--- config.mk ---
export PLATFORM = ihp-sg13g2
export DESIGN_NAME = dphy_hs_lane_ctrl
export DESIGN_NICKNAME = d
export VERILOG_FILES = /design/src/rtl/dphy_pkg.sv /design/src/rtl/dphy_byte_aligner.sv /design/src/rtl/dphy_hs_lane_ctrl.sv
export SDC_FILE = /design/constraint.sdc
export NUM_CORES = 1
export LEC_CHECK = 0
export BUFFER_PORTS_ARGS = -buffer_cell sg13g2_buf_2
export CAP_MARGIN = 20
export CORE_MARGIN = 17
export CORE_UTILIZATION = 53
export DETAILED_ROUTE_END_ITERATION = 8
export PLACE_DENSITY_LB_ADDON = 0.08
export SLEW_MARGIN = 20
export SYNTH_ARGS = -nofsm -noshare
export SYNTH_HDL_FRONTEND = slang
export SYNTH_SLANG_ARGS = --single-unit
--- constraint.sdc ---
create_clock -name byte_clk_i -period 1.3 [get_ports byte_clk_i]
set_clock_uncertainty 0.1 [all_clocks]
set_input_delay 0.325 -clock byte_clk_i [delete_from_list [all_inputs] [get_ports byte_clk_i]]
set_output_delay 0.325 -clock byte_clk_i [all_outputs]
set_load 0.01 [all_outputs]
--- src/rtl/dphy_pkg.sv ---
// rtl/dphy_pkg.sv - shared types and constants for the D-PHY HS lane sequencer
package dphy_pkg;

    typedef enum logic [2:0] {
        IDLE,
        LP01,
        LP00,
        SETTLE,
        HUNT,
        ACTIVE,
        WAIT_LP11
    } lane_state_t;

    localparam logic [1:0] LP_11 = 2'b11;
    localparam logic [1:0] LP_01 = 2'b01;
    localparam logic [1:0] LP_00 = 2'b00;
    localparam logic [1:0] LP_10 = 2'b10;

    localparam logic [7:0] DPHY_SYNC_BYTE = 8'hB8;

endpackage

--- src/rtl/dphy_byte_aligner.sv ---
// rtl/dphy_byte_aligner.sv - sync-byte hunter and bit-offset realigner for one HS lane
module dphy_byte_aligner
    import dphy_pkg::*;
#(
    parameter logic [7:0] SYNC_BYTE = DPHY_SYNC_BYTE
) (
    input  logic       clk,
    input  logic       rst,
    input  logic [7:0] byte_data_i,
    input  logic       hunt_en,
    input  logic       emit_en,
    output logic       lock_o,
    output logic [7:0] byte_data_o,
    output logic       byte_valid_o
);

    logic [7:0]  prev_byte;
    logic [15:0] w16;
    logic [7:0]  match;
    logic [2:0]  match_off;
    logic [2:0]  off_r;
    logic [7:0]  aligned;

    // Bit 0 of prev_byte is the oldest bit, so offset k selects a window k bits later.
    assign w16 = {byte_data_i, prev_byte};

    always_comb begin
        match = '0;
        for (int i = 0; i < 8; i++) begin
            match[i] = (w16[i +: 8] == SYNC_BYTE);
        end
    end

    // Walk downwards so the lowest matching offset wins.
    always_comb begin
        match_off = '0;
        for (int i = 7; i >= 0; i--) begin
            if (match[i]) begin
                match_off = 3'(i);
            end
        end
    end

    assign lock_o  = hunt_en && (match != '0);
    assign aligned = w16[off_r +: 8];

    always_ff @(posedge clk) begin
        if (rst) begin
            prev_byte    <= '0;
            off_r        <= '0;
            byte_data_o  <= '0;
            byte_valid_o <= 1'b0;
        end else begin
            prev_byte    <= byte_data_i;
            byte_valid_o <= emit_en;
            if (lock_o) begin
                off_r <= match_off;
            end
            if (emit_en) begin
                byte_data_o <= aligned;
            end
        end
    end

endmodule

--- src/rtl/dphy_hs_lane_ctrl.sv ---
// rtl/dphy_hs_lane_ctrl.sv - per-lane SoT detector, HS-settle timer and sync-hunt sequencer
module dphy_hs_lane_ctrl
    import dphy_pkg::*;
#(
    parameter int         SETTLE_CYCLES = 6,
    parameter int         SYNC_TIMEOUT  = 16,
    parameter logic [7:0] SYNC_BYTE     = DPHY_SYNC_BYTE
) (
    input  logic       byte_clk_i,
    input  logic       rst_i,
    input  logic       lp_data_p_i,
    input  logic       lp_data_n_i,
    input  logic [7:0] byte_data_i,
    output logic       hs_enable_o,
    output logic [7:0] byte_data_o,
    output logic       byte_valid_o,
    output logic       hs_active_o,
    output logic       sync_err_o
);

    localparam logic [7:0] SETTLE_LAST  = 8'(SETTLE_CYCLES - 1);
    localparam logic [7:0] TIMEOUT_LAST = 8'(SYNC_TIMEOUT - 1);

    logic        lp_p_meta, lp_p_sync;
    logic        lp_n_meta, lp_n_sync;
    logic [1:0]  lp;

    lane_state_t state, state_next;
    logic [7:0]  cnt, cnt_next;
    logic        err_next;
    logic        hunt_en;
    logic        emit_en;
    logic        lock;

    // Synchronizer idles at LP-11 so reset never looks like the start of an SoT.
    always_ff @(posedge byte_clk_i) begin
        if (rst_i) begin
            lp_p_meta <= 1'b1;
            lp_p_sync <= 1'b1;
            lp_n_meta <= 1'b1;
            lp_n_sync <= 1'b1;
        end else begin
            lp_p_meta <= lp_data_p_i;
            lp_p_sync <= lp_p_meta;
            lp_n_meta <= lp_data_n_i;
            lp_n_sync <= lp_n_meta;
        end
    end

    assign lp = {lp_p_sync, lp_n_sync};

    always_comb begin
        state_next = state;
        cnt_next   = cnt;
        err_next   = 1'b0;
        case (state)
            IDLE: begin
                if (lp == LP_01) begin
                    state_next = LP01;
                end
            end
            LP01: begin
                case (lp)
                    LP_00: state_next = LP00;
                    LP_11: state_next = IDLE;
                    LP_10: begin
                        state_next = WAIT_LP11;
                        err_next   = 1'b1;
                    end
                    default: state_next = LP01;
                endcase
            end
            LP00: begin
                cnt_next   = '0;
                state_next = (lp == LP_11) ? IDLE : SETTLE;
            end
            // LP lines are not trusted while the lane is in HS.
            SETTLE: begin
                if (cnt == SETTLE_LAST) begin
                    state_next = HUNT;
                    cnt_next   = '0;
                end else begin
                    cnt_next = cnt + 8'd1;
                end
            end
            HUNT: begin
                if (lock) begin
                    state_next = ACTIVE;
                    cnt_next   = '0;
                end else if (cnt == TIMEOUT_LAST) begin
                    state_next = WAIT_LP11;
                    cnt_next   = '0;
                    err_next   = 1'b1;
                end else begin
                    cnt_next = cnt + 8'd1;
                end
            end
            ACTIVE: begin
                if (lp == LP_11) begin
                    state_next = IDLE;
                end
            end
            WAIT_LP11: begin
                if (lp == LP_11) begin
                    state_next = IDLE;
                end
            end
            default: state_next = IDLE;
        endcase
    end

    assign hunt_en = (state == HUNT);
    // The byte seen on the LP-11 cycle is dropped so valid falls with hs_active.
    assign emit_en = (state == ACTIVE) && (state_next == ACTIVE);

    always_ff @(posedge byte_clk_i) begin
        if (rst_i) begin
            state       <= IDLE;
            cnt         <= '0;
            hs_enable_o <= 1'b0;
            hs_active_o <= 1'b0;
            sync_err_o  <= 1'b0;
        end else begin
            state       <= state_next;
            cnt         <= cnt_next;
            hs_enable_o <= (state_next == SETTLE) || (state_next == HUNT) ||
                           (state_next == ACTIVE);
            hs_active_o <= (state_next == ACTIVE);
            sync_err_o  <= err_next;
        end
    end

    dphy_byte_aligner #(
        .SYNC_BYTE (SYNC_BYTE)
    ) u_aligner (
        .clk          (byte_clk_i),
        .rst          (rst_i),
        .byte_data_i  (byte_data_i),
        .hunt_en      (hunt_en),
        .emit_en      (emit_en),
        .lock_o       (lock),
        .byte_data_o  (byte_data_o),
        .byte_valid_o (byte_valid_o)
    );

endmodule

After elaboration in Yosys (flattened, before gate mapping)
Index checks and enable logic that the tools add are counted.
- register bits: 38
- input bits: 12
- output and inout bits: 12
- word-level logic and storage cells: 70
- add/sub/neg operators: 1
- eq/ne operators: 22
- shift operators: 1
- mux-type cells: 24
- reductions and logical operators: 9
- operators with widths (kind ; count):
    8-bit equality test, second input constant ; 8
    3-bit 2-to-1 mux ; 13
    8-bit 2-to-1 mux ; 3
    8-bit one-hot mux with 3 select lines ; 1
    3-bit one-hot mux with 6 select lines ; 1
    16-bit by 4-bit variable part select with 8-bit output ; 1
    3-bit equality test, second input constant ; 5
    3-bit by 2-bit equality test with 1-bit output, second input constant ; 3
    3-bit one-hot mux with 3 select lines ; 1
    8-bit by 1-bit adder with 8-bit output, second input constant ; 1
    8-bit by 3-bit equality test with 1-bit output, second input constant ; 1
    8-bit by 4-bit equality test with 1-bit output, second input constant ; 1
    8-bit nonzero test ; 1
    2-bit equality test, second input constant ; 2
    3-bit by 1-bit equality test with 1-bit output, second input constant ; 1
    3-bit logical NOT ; 1
    1-bit 2-to-1 mux ; 3
    3-bit nonzero test ; 1
    2-bit by 1-bit equality test with 1-bit output, second input constant ; 1
    1-bit logical AND ; 2
    2-bit logical NOT ; 1
    1-bit logical OR ; 2
    2-bit 2-to-1 mux ; 1
    1-bit one-hot mux with 2 select lines ; 1
    2-bit OR reduction ; 1

Logic depth before layout (Yosys ltp)
Gate-level depths: netlist of the first run.
- word-level depth: 9
- mapped depth: 7
- depth with buffers taken out: 6

Modules after synthesis
From an unflattened synthesis of the first run, not the netlist that was laid out.
- cell total of the unflattened synthesis: 241
- area, all modules: 4147.6 um^2
- modules (own cells, without submodules) (module ; times used ; cells each ; area an instance (um^2) ; sequential area each (um^2)):
    dphy_byte_aligner ; 1 ; 138 ; 2407.7 ; 979.8
    dphy_hs_lane_ctrl ; 1 ; 103 ; 1740.0 ; 881.8

Least setup slack after synthesis of the first run
No wires, ideal clock.
- path kind: input-to-reg
- from: in byte_data_i[0]
- to: reg hs_enable_o
- setup time: 129 ps
- data arrival time: 1157 ps
- data required time: 1071 ps
- setup slack: -86 ps
- stages: 6
- buffers on the path: 0
- cell sequence: nand2b_1 -> or4_2 -> nand4_1 -> nand3b_1 -> a221oi_1 -> a21oi_1
- cells in the longest elaborated chain, start to end: 8
- elaborated cells on any way between the ends: 16
- those cells by class: eq/ne: 10; mux: 2; reduce/logical: 4
- RTL lines (element ; line ; RTL):
    start: declaration ; dphy_hs_lane_ctrl.sv:13 ; input logic [7:0] byte_data_i,
    8-bit equality test ; dphy_byte_aligner.sv:30 ; match[i] = (w16[i +: 8] == SYNC_BYTE);
    8-bit nonzero test * ; dphy_byte_aligner.sv:44 ; assign lock_o = hunt_en && (match != '0);
    1-bit logical AND * ; dphy_byte_aligner.sv:44 ;
    3-bit 2-to-1 mux * ; dphy_hs_lane_ctrl.sv:87 ; if (lock) begin
    3-bit one-hot mux with 6 select lines * ; dphy_hs_lane_ctrl.sv:56 ; case (state)
    3-bit by 2-bit equality test with 1-bit output or 3-bit equality test (tied branches) ; dphy_hs_lane_ctrl.sv:126 ; hs_enable_o <= (state_next == SETTLE) || (state_next == HUNT) ||
    1-bit logical OR ; dphy_hs_lane_ctrl.sv:126 ;
    1-bit logical OR * ; dphy_hs_lane_ctrl.sv:126 ;
    end signal: assignment ; dphy_hs_lane_ctrl.sv:126 ;
    end: declaration ; dphy_hs_lane_ctrl.sv:14 ; output logic hs_enable_o,
Mark *: on every way between the ends. The rest lies on a longest branch, timed or not.
A chain may end at the register's enable or synchronous reset.

Final worst setup path of the first run
- from: in byte_data_i[1]
- to: reg state[1]
- cells in the longest elaborated chain, start to end: 5
- elaborated cells on any way between the ends: 10
- those cells by class: eq/ne: 6; mux: 2; reduce/logical: 2
- RTL lines (element ; line ; RTL):
    8-bit equality test ; dphy_byte_aligner.sv:30 ;
    8-bit nonzero test * ; dphy_byte_aligner.sv:44 ;
    1-bit logical AND * ; dphy_byte_aligner.sv:44 ;
    3-bit 2-to-1 mux * ; dphy_hs_lane_ctrl.sv:87 ;
    3-bit one-hot mux with 6 select lines * ; dphy_hs_lane_ctrl.sv:56 ;
    end signal: assignment ; dphy_hs_lane_ctrl.sv:124 ; state <= state_next;
    end: declaration ; dphy_hs_lane_ctrl.sv:28 ; lane_state_t state, state_next;
Marks and branches as above.

==> flow_summary_export.csv, run 1 <==
group,metric,value,unit
global_routing,global_route.overflow_total,0,
clocking,worst_setup_hold_path_clk_slew,40,ps
synthesis,post_synthesis_compound_gate_area_fraction,9.03,%
final_layout,nets,400,
drt,detail_route.first_pass.iterations,4,
sta,finalHoldViolations,0,
synthesis,synth_comb_area_leader,"simple AND/OR/NAND/NOR gates",
clocking,clk-insertion-delay-late,220,ps
place,routabilityCongestion,0.470,
clocking,cts_max_level,3,
sta,hold_slack,159,ps
global_routing,track_usage,7.02,%
worst_setup_path,worst_ep_required_time,1300,ps
pwr,power.leakage,149,nW
drt,wl_metal2,3830,um
floorplanning,std_cell_rows,22,
worst_setup_path,end_kind,"register",
synthesis,yosys.area_share.xor_xnor,2.43,%
drt,wl_per_cell,18.9,um
final_layout,final_common_cell,"buf_1",
synthesis,synth_simple_gate_area_share,27.8,%
synthesis,syn-instance-count,253,
worst_setup_path,critical_path_type,"primary input to register",
worst_setup_path,worst_ep_arrival_time,1380,ps
worst_setup_path,register_to_register_path_depth,9,
synthesis,proportion_of_synthesized_area_in_mux_cells,11.7,%
clocking,tritoncts,"done",
sta,clock.fmax,725,MHz
sta,timing_worst_slew_pin_value,297,ps
floorplanning,die_x,123,um
floorplanning,floorplan.die.height,123,um
drt,route.metal3.wl,3430,um
floorplanning,pin_count,24,
clocking,tritoncts_num_sinks,38,
synthesis,postSynthAreaPerCell,16.5,um2
status,run_status,"finished with violations",
final_layout,regArea,1870,um2
clocking,clockRootBuffer,"buf_4",
drt,route.detailed.drc,0,
global_routing,initial_antenna_violation_count,0,
worst_setup_path,largest_fanout_on_the_critical_path,6,
worst_hold_path,worst_hold_path_type,"primary input to register",
drt,final_antenna_net_count,0,
final_layout,multiInputGateArea,2220,um2
global_routing,first_pass_grt_wire_length,12400,um
clocking,quantity_of_hold_fixing_buffers_added_after_cts,0,
sta,setup-violations-final,13,
final_layout,finish.instance_area,5340,um2
job,count_of_maximum_capacitance_violations,0,
pwr,irDropWorstVdd,5170,uV
final_layout,layout-drive-gt1-share,16.2,%
worst_setup_path,critPathLaunchType,"primary input",
place,postPlaceCellArea,5050,um2
drt,drt-total-wl,7330,um
sta,final.min_clock_period,1380,ps
status,violations,"setup timing",
worst_hold_path,hold_depth,2,
sta,worst_slack,-79.8,ps
final_layout,insertedDiodeCount,0,
place,port-buffer-count,23,
pwr,power-per-cell-area,427,nW/um2
drt,highest_layer,"Metal4",
drt,drt-vias-per-instance,5.28,
sta,rsz0062_at_grt,"true",
floorplanning,core_area,7340,um2
drt,detailroute.via_count,2047,
synthesis,synth-main-ff-cell,"dfrbpq_1",
final_layout,fillers,365,
place,hpwl,5830,um
floorplanning,die_area,15100,um2
floorplanning,taps,0,
final_layout,final_cell_mix,"buf_1 (69), tiehi (38), nor2_1 (35), dfrbpq_1 (35), buf_2 (30)",
clocking,cts_buffers,9,
sta,period_share,106,%
clocking,clk_path_buf_depth,2,
final_layout,syn2layout_area_growth,27.8,%
synthesis,ys.warnings.count,1,
floorplanning,initial_core_util,56.9,%
sta,number_of_max_fanout_violations_in_the_final_report,0,
sta,timing.final.max_slew_violations,0,
global_routing,grt_pass1_vias,2155,
sta,maxSlewHeadroom,88.2,%
synthesis,syn-cell-area,4180,um2
synthesis,synthDistinctLibCells,32,
final_layout,final_core_util,72.7,%
global_routing,largest_net_degree_at_the_start_of_global_routing,9,
drt,dr.first_iter.drc_count,95,
synthesis,synth-seq-cells,38,
synthesis,synth.yosys.seq_area_share,44.6,%
drt,total_length_of_routed_metal4_wires,74,um
## critical path: stages
cell,delay (ps)
buf_4,80
nand2b_1,90
or4_2,110
nand4_1,150
buf_2,120
buf_1,70
nor4_2,150
buf_2,140
a21oi_2,70
nor2_2,60
## path summary, 6_finish.rpt
path	from	end	slack, ps
worst min-delay path	byte_data_i[7]	u_aligner.prev_byte[7]	160
worst max register to register	u_aligner.prev_byte[7]	state[1]	-70
worst max-delay path	byte_data_i[1]	state[1]	-80
worst min register to register	lp_p_meta	lp_p_sync	190
## logic make-up (layout without fill, tap and decap cells)
kind of cell | count (synthesis) | count (layout)
muxes | 18 | 18
DFF | 38 | 38
buffers and inverters | 22 | 120
and+or+nand+nor | 129 | 129
xor gates and xnor gates | 7 | 7
other | 1 | 38
AOI/OAI and AO/OA | 38 | 38
## state kept, by name, indices dropped and copies added, names as in the netlist
register,count
cnt,8
lp_p_sync,1
state,3
hs_enable_o,1
u_aligner.prev_byte,8
u_aligner.off_r,3
lp_n_meta,1
hs_active_o,1
lp_p_meta,1
sync_err_o,1
u_aligner.byte_data_o,8
lp_n_sync,1
u_aligner.byte_valid_o,1
## layer usage
layer / track usage, % / vias up
Metal5: 0 / -
Metal4: 0 / 0
Metal3: 11.4 / 18
Metal2: 17.4 / 874
Metal1: - / 1155
## area by class of cell
cell class                      instances  share of cell area, %
Clock buffer                            9                   2.45
Clock inverter                          2                  0.204
Inverter                                9                  0.917
Multi-Input combinational cell        192                   41.6
Sequential cell                        38                   35.0
Tie cell                               38                   5.16
Timing Repair Buffer                  100                   14.7
## power breakdown
| part | switching [W] | internal (W) |
|---|---|---|
| sequential | 0.00000829 | 0.00159 |
| combinational | 0.0000826 | 0.0000744 |
| clock | 0.000266 | 0.000258 |
| total | 0.000357 | 0.00192 |
## synth_stat cells (6+ instances only)
| cell type | count | share of area, % |
|---|---|---|
| dfrbpq_1 | 38 | 45 |
| nor2_1 | 37 | 6.4 |
| nor2b_1 | 20 | 4.3 |
| a21oi_1 | 15 | 3.3 |
| o21ai_1 | 14 | 3.0 |
| nor3_1 | 12 | 2.6 |
| nand2_1 | 11 | 1.9 |
| nand2b_1 | 11 | 2.4 |
| inv_1 | 9 | 1.2 |
| mux2_1 | 9 | 3.9 |
| buf_1 | 8 | 1.4 |
| mux4_1 | 8 | 7.3 |
| nand3_1 | 6 | 1.3 |
## metrics by stage
step / TNS [ps] / setup slack (ps) / power, W / cells
2_1_floorplan: -401 / -78.1 / 0.00170 / 290
3_3_place_gp: -2790 / -221 / 0.00176 / 371
3_5_place_dp: -3250 / -262 / 0.00176 / 371
4_1_cts: -392 / -48.8 / 0.00229 / 387
5_1_grt: -1860 / -162 / 0.00236 / 388
6_report: -725 / -79.8 / 0.00228 / 388
## timing repair
action                                  4_1_cts  5_1_grt
resized for setup                             5       18
cloned                                        0        0
endpoints found under the setup margin       13       17
setup buffers                                 5        1
pin swaps                                     8        6
Note: power is estimated with default switching activity, not from simulation.
==> inputs of run 2 (changes only) <==
--- a/config.mk
+++ b/config.mk
@@ -5,7 +5,7 @@
 export SDC_FILE = /design/constraint.sdc
 export NUM_CORES = 1
 export LEC_CHECK = 0
-export BUFFER_PORTS_ARGS = -buffer_cell sg13g2_buf_2
+export BUFFER_PORTS_ARGS = -buffer_cell sg13g2_buf_4
 export CAP_MARGIN = 20
 export CORE_MARGIN = 17
 export CORE_UTILIZATION = 53
==> run 2 against run 1 <==
- the run still ends with setup timing unresolved
- sequential share of layout area fell by 0.12 points
- clock-buffer cell count stayed put
- non-clock buffer count fell by 9
- register-to-register slack improved by 30 ps
- core utilization is 0.17 points higher
- first-iteration DRC count is 31% lower
- global-route usage about the same
- clock power is 2% lower
- critical path depth shrank 2
- die area stayed put
- flip-flop and latch count unchanged
==> flow_summary_export.csv, run 2 (synthesis results as in run 1) <==
group,metric,value,unit
status,run_status,"finished with violations",
status,violations,"setup timing",
worst_setup_path,register_to_register_path_depth,8,
sta,setup-violations-final,9,
pwr,irDropWorstVdd,8480,uV
floorplanning,die_area,15100,um2
place,hpwl,5650,um
final_layout,fillers,360,
pwr,comb_power_share,7.0,%
drt,dr.first_iter.drc_count,66,
pwr,power.share.switching,15.2,%
floorplanning,std_cell_rows,22,
drt,route.detailed.drc,0,
drt,drt-vias-per-instance,5.42,
final_layout,biggestRegsByFlops,"cnt: 8 flops, u_aligner.byte_data_o: 8 flops, u_aligner.prev_byte: 8 flops",
clocking,tritoncts,"done",
global_routing,grt_pass1_vias,2127,
final_layout,layout.cells.non_filler,379,
drt,highest_layer,"Metal4",
place,routabilityCongestion,0.471,
clocking,cts_max_level,3,
sta,final.min_clock_period,1340,ps
floorplanning,core_area,7340,um2
global_routing,initial_antenna_violation_count,0,
final_layout,final_cell_mix,"buf_1 (58), tiehi (38), nor2_1 (36), dfrbpq_1 (36), buf_4 (35)",
clocking,quantity_of_hold_fixing_buffers_added_after_cts,0,
place,port-buffer-count,23,
final_layout,insertedDiodeCount,0,
job,count_of_maximum_capacitance_violations,0,
worst_setup_path,largest_fanout_on_the_critical_path,4,
pwr,power-per-cell-area,424,nW/um2
drt,total_length_of_routed_metal4_wires,125,um
floorplanning,die_x,123,um
place,place_inst,363,
drt,wl_metal2,3760,um
global_routing,largest_net_degree_at_the_start_of_global_routing,9,
clocking,worst_setup_hold_path_clk_slew,50,ps
pwr,netSwitchingPower,0.000345,W
clocking,tritoncts_num_sinks,38,
clocking,clk-insertion-delay-late,230,ps
worst_setup_path,critPathLaunchType,"register",
drt,detailroute.via_count,2053,
final_layout,regArea,1870,um2
pwr,power.leakage,151,nW
drt,wl_per_cell,19.0,um
worst_setup_path,critical_path_type,"register to register",
final_layout,nets,391,
sta,timing_worst_slew_pin_value,292,ps
final_layout,layout-drive-gt1-share,14.5,%
sta,period_share,103,%
worst_setup_path,worst-r2r-setup-slack,-40,ps
sta,number_of_max_fanout_violations_in_the_final_report,0,
worst_hold_path,worst_hold_path_type,"primary input to register",
global_routing,track_usage,7.00,%
floorplanning,initial_core_util,56.9,%
global_routing,global_route.overflow_total,0,
worst_hold_path,hold_depth,2,
sta,maxSlewHeadroom,88.4,%
sta,rsz0062_at_grt,"true",
drt,final_antenna_net_count,0,
place,postPlaceCellArea,5140,um2
sta,clock.fmax,744,MHz
pwr,cell_internal_pwr,0.00193,W
final_layout,final_common_cell,"buf_1",
sta,timing.final.max_slew_violations,0,
drt,detail_route.first_pass.iterations,4,
floorplanning,pin_count,24,
place,place_worst_setup_slack,-279,ps
worst_setup_path,worst_ep_required_time,1300,ps
floorplanning,taps,0,
pwr,sequentialPowerShare,70.3,%
worst_setup_path,end_kind,"register",
clocking,cts_buffers,9,
sta,worst_slack,-45.0,ps
drt,drt-total-wl,7210,um
worst_setup_path,worst_ep_arrival_time,1350,ps
floorplanning,floorplan.die.height,123,um
final_layout,finish.instance_area,5350,um2
drt,route.metal3.wl,3320,um
final_layout,syn2layout_area_growth,28.1,%
clocking,clk_path_buf_depth,2,
final_layout,multiInputGateArea,2160,um2
global_routing,first_pass_grt_wire_length,12200,um
clocking,clockRootBuffer,"buf_4",
sta,finalHoldViolations,0,
pwr,power_frac_clock,22.7,%
==> run 2: changes by cell type in the layout (fill, tap and decap cells not counted), sizes merged <==
cell  delta
buf      -9
==> run 2: final cells by class <==
class | instances | share of cell area [%]
multi-input combinational | 192 | 40.3
sequential | 38 | 34.8
timing repair buffer | 91 | 16.1
tie | 38 | 5.15
clock buffer | 9 | 2.44
inverter | 9 | 0.915
clock inverter | 2 | 0.203
==> run 2: final timing paths <==
check,start,endpoint
max,u_aligner.prev_byte[7],cnt[7]
min,rst_i,u_aligner.off_r[0]
max reg2reg,u_aligner.prev_byte[7],cnt[7]
min reg2reg,lp_n_meta,lp_n_sync
==> run 2: per-stage QoR <==
step	utilization (%)	hold slack (ps)	power, W	TNS (ps)
after detailed placement	69.9	171	0.00177	-3530
after CTS	72.5	141	0.00228	-124
after global placement	69.9	170	0.00176	-3270
after floorplan	-	166	0.00170	-401
after global routing	72.9	133	0.00235	-1590
final	72.9	144	0.00227	-277
==> run 2: repair_timing <==
| action | in CTS | in global routing |
|---|---|---|
| gates resized for setup | 3 | 6 |
| pin swaps | 5 | 5 |
| endpoints found under the setup margin | 12 | 16 |
| setup buffers | 4 | 1 |
==> run 2: layer usage <==
| layer | track usage, % | vias up |
|---|---|---|
| Metal4 | 0 | 0 |
| Metal3 | 11.2 | 27 |
| Metal2 | 17.6 | 892 |
| Metal1 | - | 1134 |
| Metal5 | 0 | - |
==> run 2: power groups by stage <==
| stage | Sequential (W) | Combinational, W | Clock (W) |
|---|---|---|---|
| final | 0.00160 | 0.000160 | 0.000515 |
| after CTS | 0.00159 | 0.000155 | 0.000533 |
| after detailed placement | 0.00161 | 0.000153 | 0 |
| after floorplan | 0.00161 | 0.0000887 | 0 |
| after global placement | 0.00161 | 0.000150 | 0 |
| after global routing | 0.00160 | 0.000180 | 0.000577 |
==> run 2: worst max-delay path, cell delays in order (launching register included) <==
cell and delay (ps):
dfrbpq_2 200, nand2b_1 90, or4_2 100, nand4_1 130, buf_4 120, buf_1 70
or4_2 220, a21oi_2 100, and2_1 100
==> inputs of run 3 (changes only) <==
--- a/config.mk
+++ b/config.mk
@@ -7,10 +7,10 @@
 export LEC_CHECK = 0
 export BUFFER_PORTS_ARGS = -buffer_cell sg13g2_buf_4
 export CAP_MARGIN = 20
-export CORE_MARGIN = 17
 export CORE_UTILIZATION = 53
 export DETAILED_ROUTE_END_ITERATION = 8
 export PLACE_DENSITY_LB_ADDON = 0.08
+export REMOVE_ABC_BUFFERS = 1
 export SLEW_MARGIN = 20
 export SYNTH_ARGS = -nofsm -noshare
 export SYNTH_HDL_FRONTEND = slang
==> run 3 against run 2 <==
- the flow still finishes with violations (setup timing)
- global-route usage is 0.14 points higher
- sequential share of layout area fell by 0.68 points
- register-to-register slack improved by 50 ps
- clock-buffer cell count is the same
- combinational power is 2% higher
- routed wire length is 5.5% higher
- total power increased by 0.33%
- non-clock buffer count increased by 6
- flip-flop and latch count is the same
- sequential power hardly changed
==> flow_summary_export.csv, run 3 (synthesis results as in run 1) <==
group,metric,value,unit
clocking,clockRootBuffer,"buf_4",
sta,hold_slack,147,ps
worst_setup_path,worst_setup_path_startpoint,"byte_data_i[0]",
sta,setup-violations-final,1,
drt,detailroute.via_count,2107,
floorplanning,floorplan.die.height,124,um
worst_setup_path,worst_ep_required_time,1310,ps
sta,maxSlewHeadroom,89.5,%
sta,rsz0062_at_grt,"true",
drt,route.metal3.wl,3330,um
worst_hold_path,worst_hold_path_type,"primary input to register",
final_layout,final_cell_mix,"buf_1 (59), tiehi (38), nor2_1 (36)",
global_routing,first_pass_grt_wire_length,12500,um
sta,period_share,100,%
global_routing,track_usage,7.13,%
final_layout,biggestRegsByFlops,"cnt: 8 flops, u_aligner.byte_data_o: 8 flops, u_aligner.prev_byte: 8 flops",
place,routabilityCongestion,0.502,
floorplanning,std_cell_rows,23,
worst_setup_path,end_kind,"register",
clocking,tritoncts_num_sinks,38,
final_layout,syn2layout_area_growth,30.8,%
clocking,quantity_of_hold_fixing_buffers_added_after_cts,0,
worst_setup_path,worst_ep_arrival_time,1320,ps
sta,timing.final.max_slew_violations,0,
global_routing,global_route.overflow_total,0,
sta,clock.fmax,766,MHz
sta,final.min_clock_period,1310,ps
status,violations,"setup timing",
final_layout,nets,397,
pwr,irDropWorstVdd,5060,uV
clocking,cts_buffers,9,
worst_setup_path,critical_path_type,"primary input to register",
global_routing,largest_net_degree_at_the_start_of_global_routing,9,
drt,dr.first_iter.drc_count,105,
status,run_status,"finished with violations",
floorplanning,die_area,15300,um2
drt,total_length_of_routed_metal4_wires,162,um
final_layout,insertedDiodeCount,0,
clocking,worst_setup_hold_path_clk_slew,40,ps
drt,final_antenna_net_count,0,
job,count_of_maximum_capacitance_violations,0,
final_layout,final_core_util,71.2,%
global_routing,grt_pass1_vias,2184,
sta,worst_slack,-5.78,ps
floorplanning,core_area,7680,um2
sta,finalHoldViolations,0,
drt,drt-total-wl,7610,um
floorplanning,taps,0,
worst_setup_path,largest_fanout_on_the_critical_path,5,
drt,route.detailed.drc,0,
global_routing,initial_antenna_violation_count,0,
sta,number_of_max_fanout_violations_in_the_final_report,0,
worst_setup_path,r2r-start,"u_aligner.prev_byte[5]",
drt,drt-vias-per-instance,5.47,
pwr,post-layout-total-power,0.00228,W
final_layout,layout-drive-gt1-share,18.2,%
floorplanning,die_x,124,um
final_layout,final_common_cell,"buf_1",
drt,detail_route.first_pass.iterations,4,
floorplanning,initial_core_util,54.4,%
clocking,clk_path_buf_depth,2,
pwr,power-per-cell-area,417,nW/um2
worst_setup_path,critPathLaunchType,"primary input",
drt,wl_metal2,4120,um
pwr,power.leakage,164,nW
sta,timing_worst_slew_pin_value,264,ps
clocking,clk-insertion-delay-late,220,ps
clocking,tritoncts,"done",
place,hpwl,5890,um
clocking,cts_max_level,3,
floorplanning,pin_count,24,
drt,wl_per_cell,19.8,um
worst_hold_path,hold_path_startpoint,"byte_data_i[7]",
place,port-buffer-count,23,
## run 3: cell types whose count changed in the layout (fill, tap and decap cells not counted), sizes merged
cell / delta
buf: +6
## run 3: timing repair
item                                    CTS  global route
pin swaps                                 6            10
resized for setup                         9            15
endpoints found under the setup margin   14            16
setup buffers                             2             8
## run 3: metal layers
metal | track usage [%] | vias up | part of all wire, %
Metal1 | - | 1150 | -
Metal2 | 18.2 | 920 | 54
Metal3 | 11.2 | 37 | 44
Metal4 | 0 | 0 | 2.1
Metal5 | 0 | - | 0
## run 3: worst paths after layout
check	endpoint	slack, ps	depth (start not counted)
setup / recovery	u_aligner.off_r[2]	-6	9
setup reg to reg	u_aligner.off_r[2]	10	8
hold reg to reg	lp_p_sync	190	1
hold / removal	u_aligner.prev_byte[7]	150	2
## run 3: cell type report
cell class / count / area [um2]
Clock buffer: 9 / 131
Clock inverter: 2 / 10.9
Fill cell: 397 / 2210
Inverter: 9 / 49.0
Multi-Input combinational cell: 192 / 2230
Sequential cell: 38 / 1870
Tie cell: 38 / 276
Timing Repair Buffer: 97 / 904
## run 3: through the flow
step | cell area [um2] | std cells | setup slack, ps | setup TNS, ps
after floorplan | 4320 | 277 | -85.9 | -651
after global placement | 5140 | 365 | -214 | -2680
after detailed placement | 5140 | 365 | -298 | -3670
after CTS | 5330 | 377 | -3.43 | -4.96
after global routing | 5460 | 385 | -85.2 | -742
final | 5460 | 385 | -5.78 | -5.78
## run 3: critical path, cell delays in order
cell and delay [ps]:
buf_4 70, nand2b_1 110, or4_2 260, nand4_1 60, buf_4 110, nand3b_1 90, buf_2 90, and4_1 150
nor3_2 40
## run 3: report_power, final
part	switching, W	total (W)	internal (W)
sequential	0.00000964	0.00160	0.00159
clock	0.000259	0.000517	0.000258
combinational	0.0000821	0.000164	0.0000814
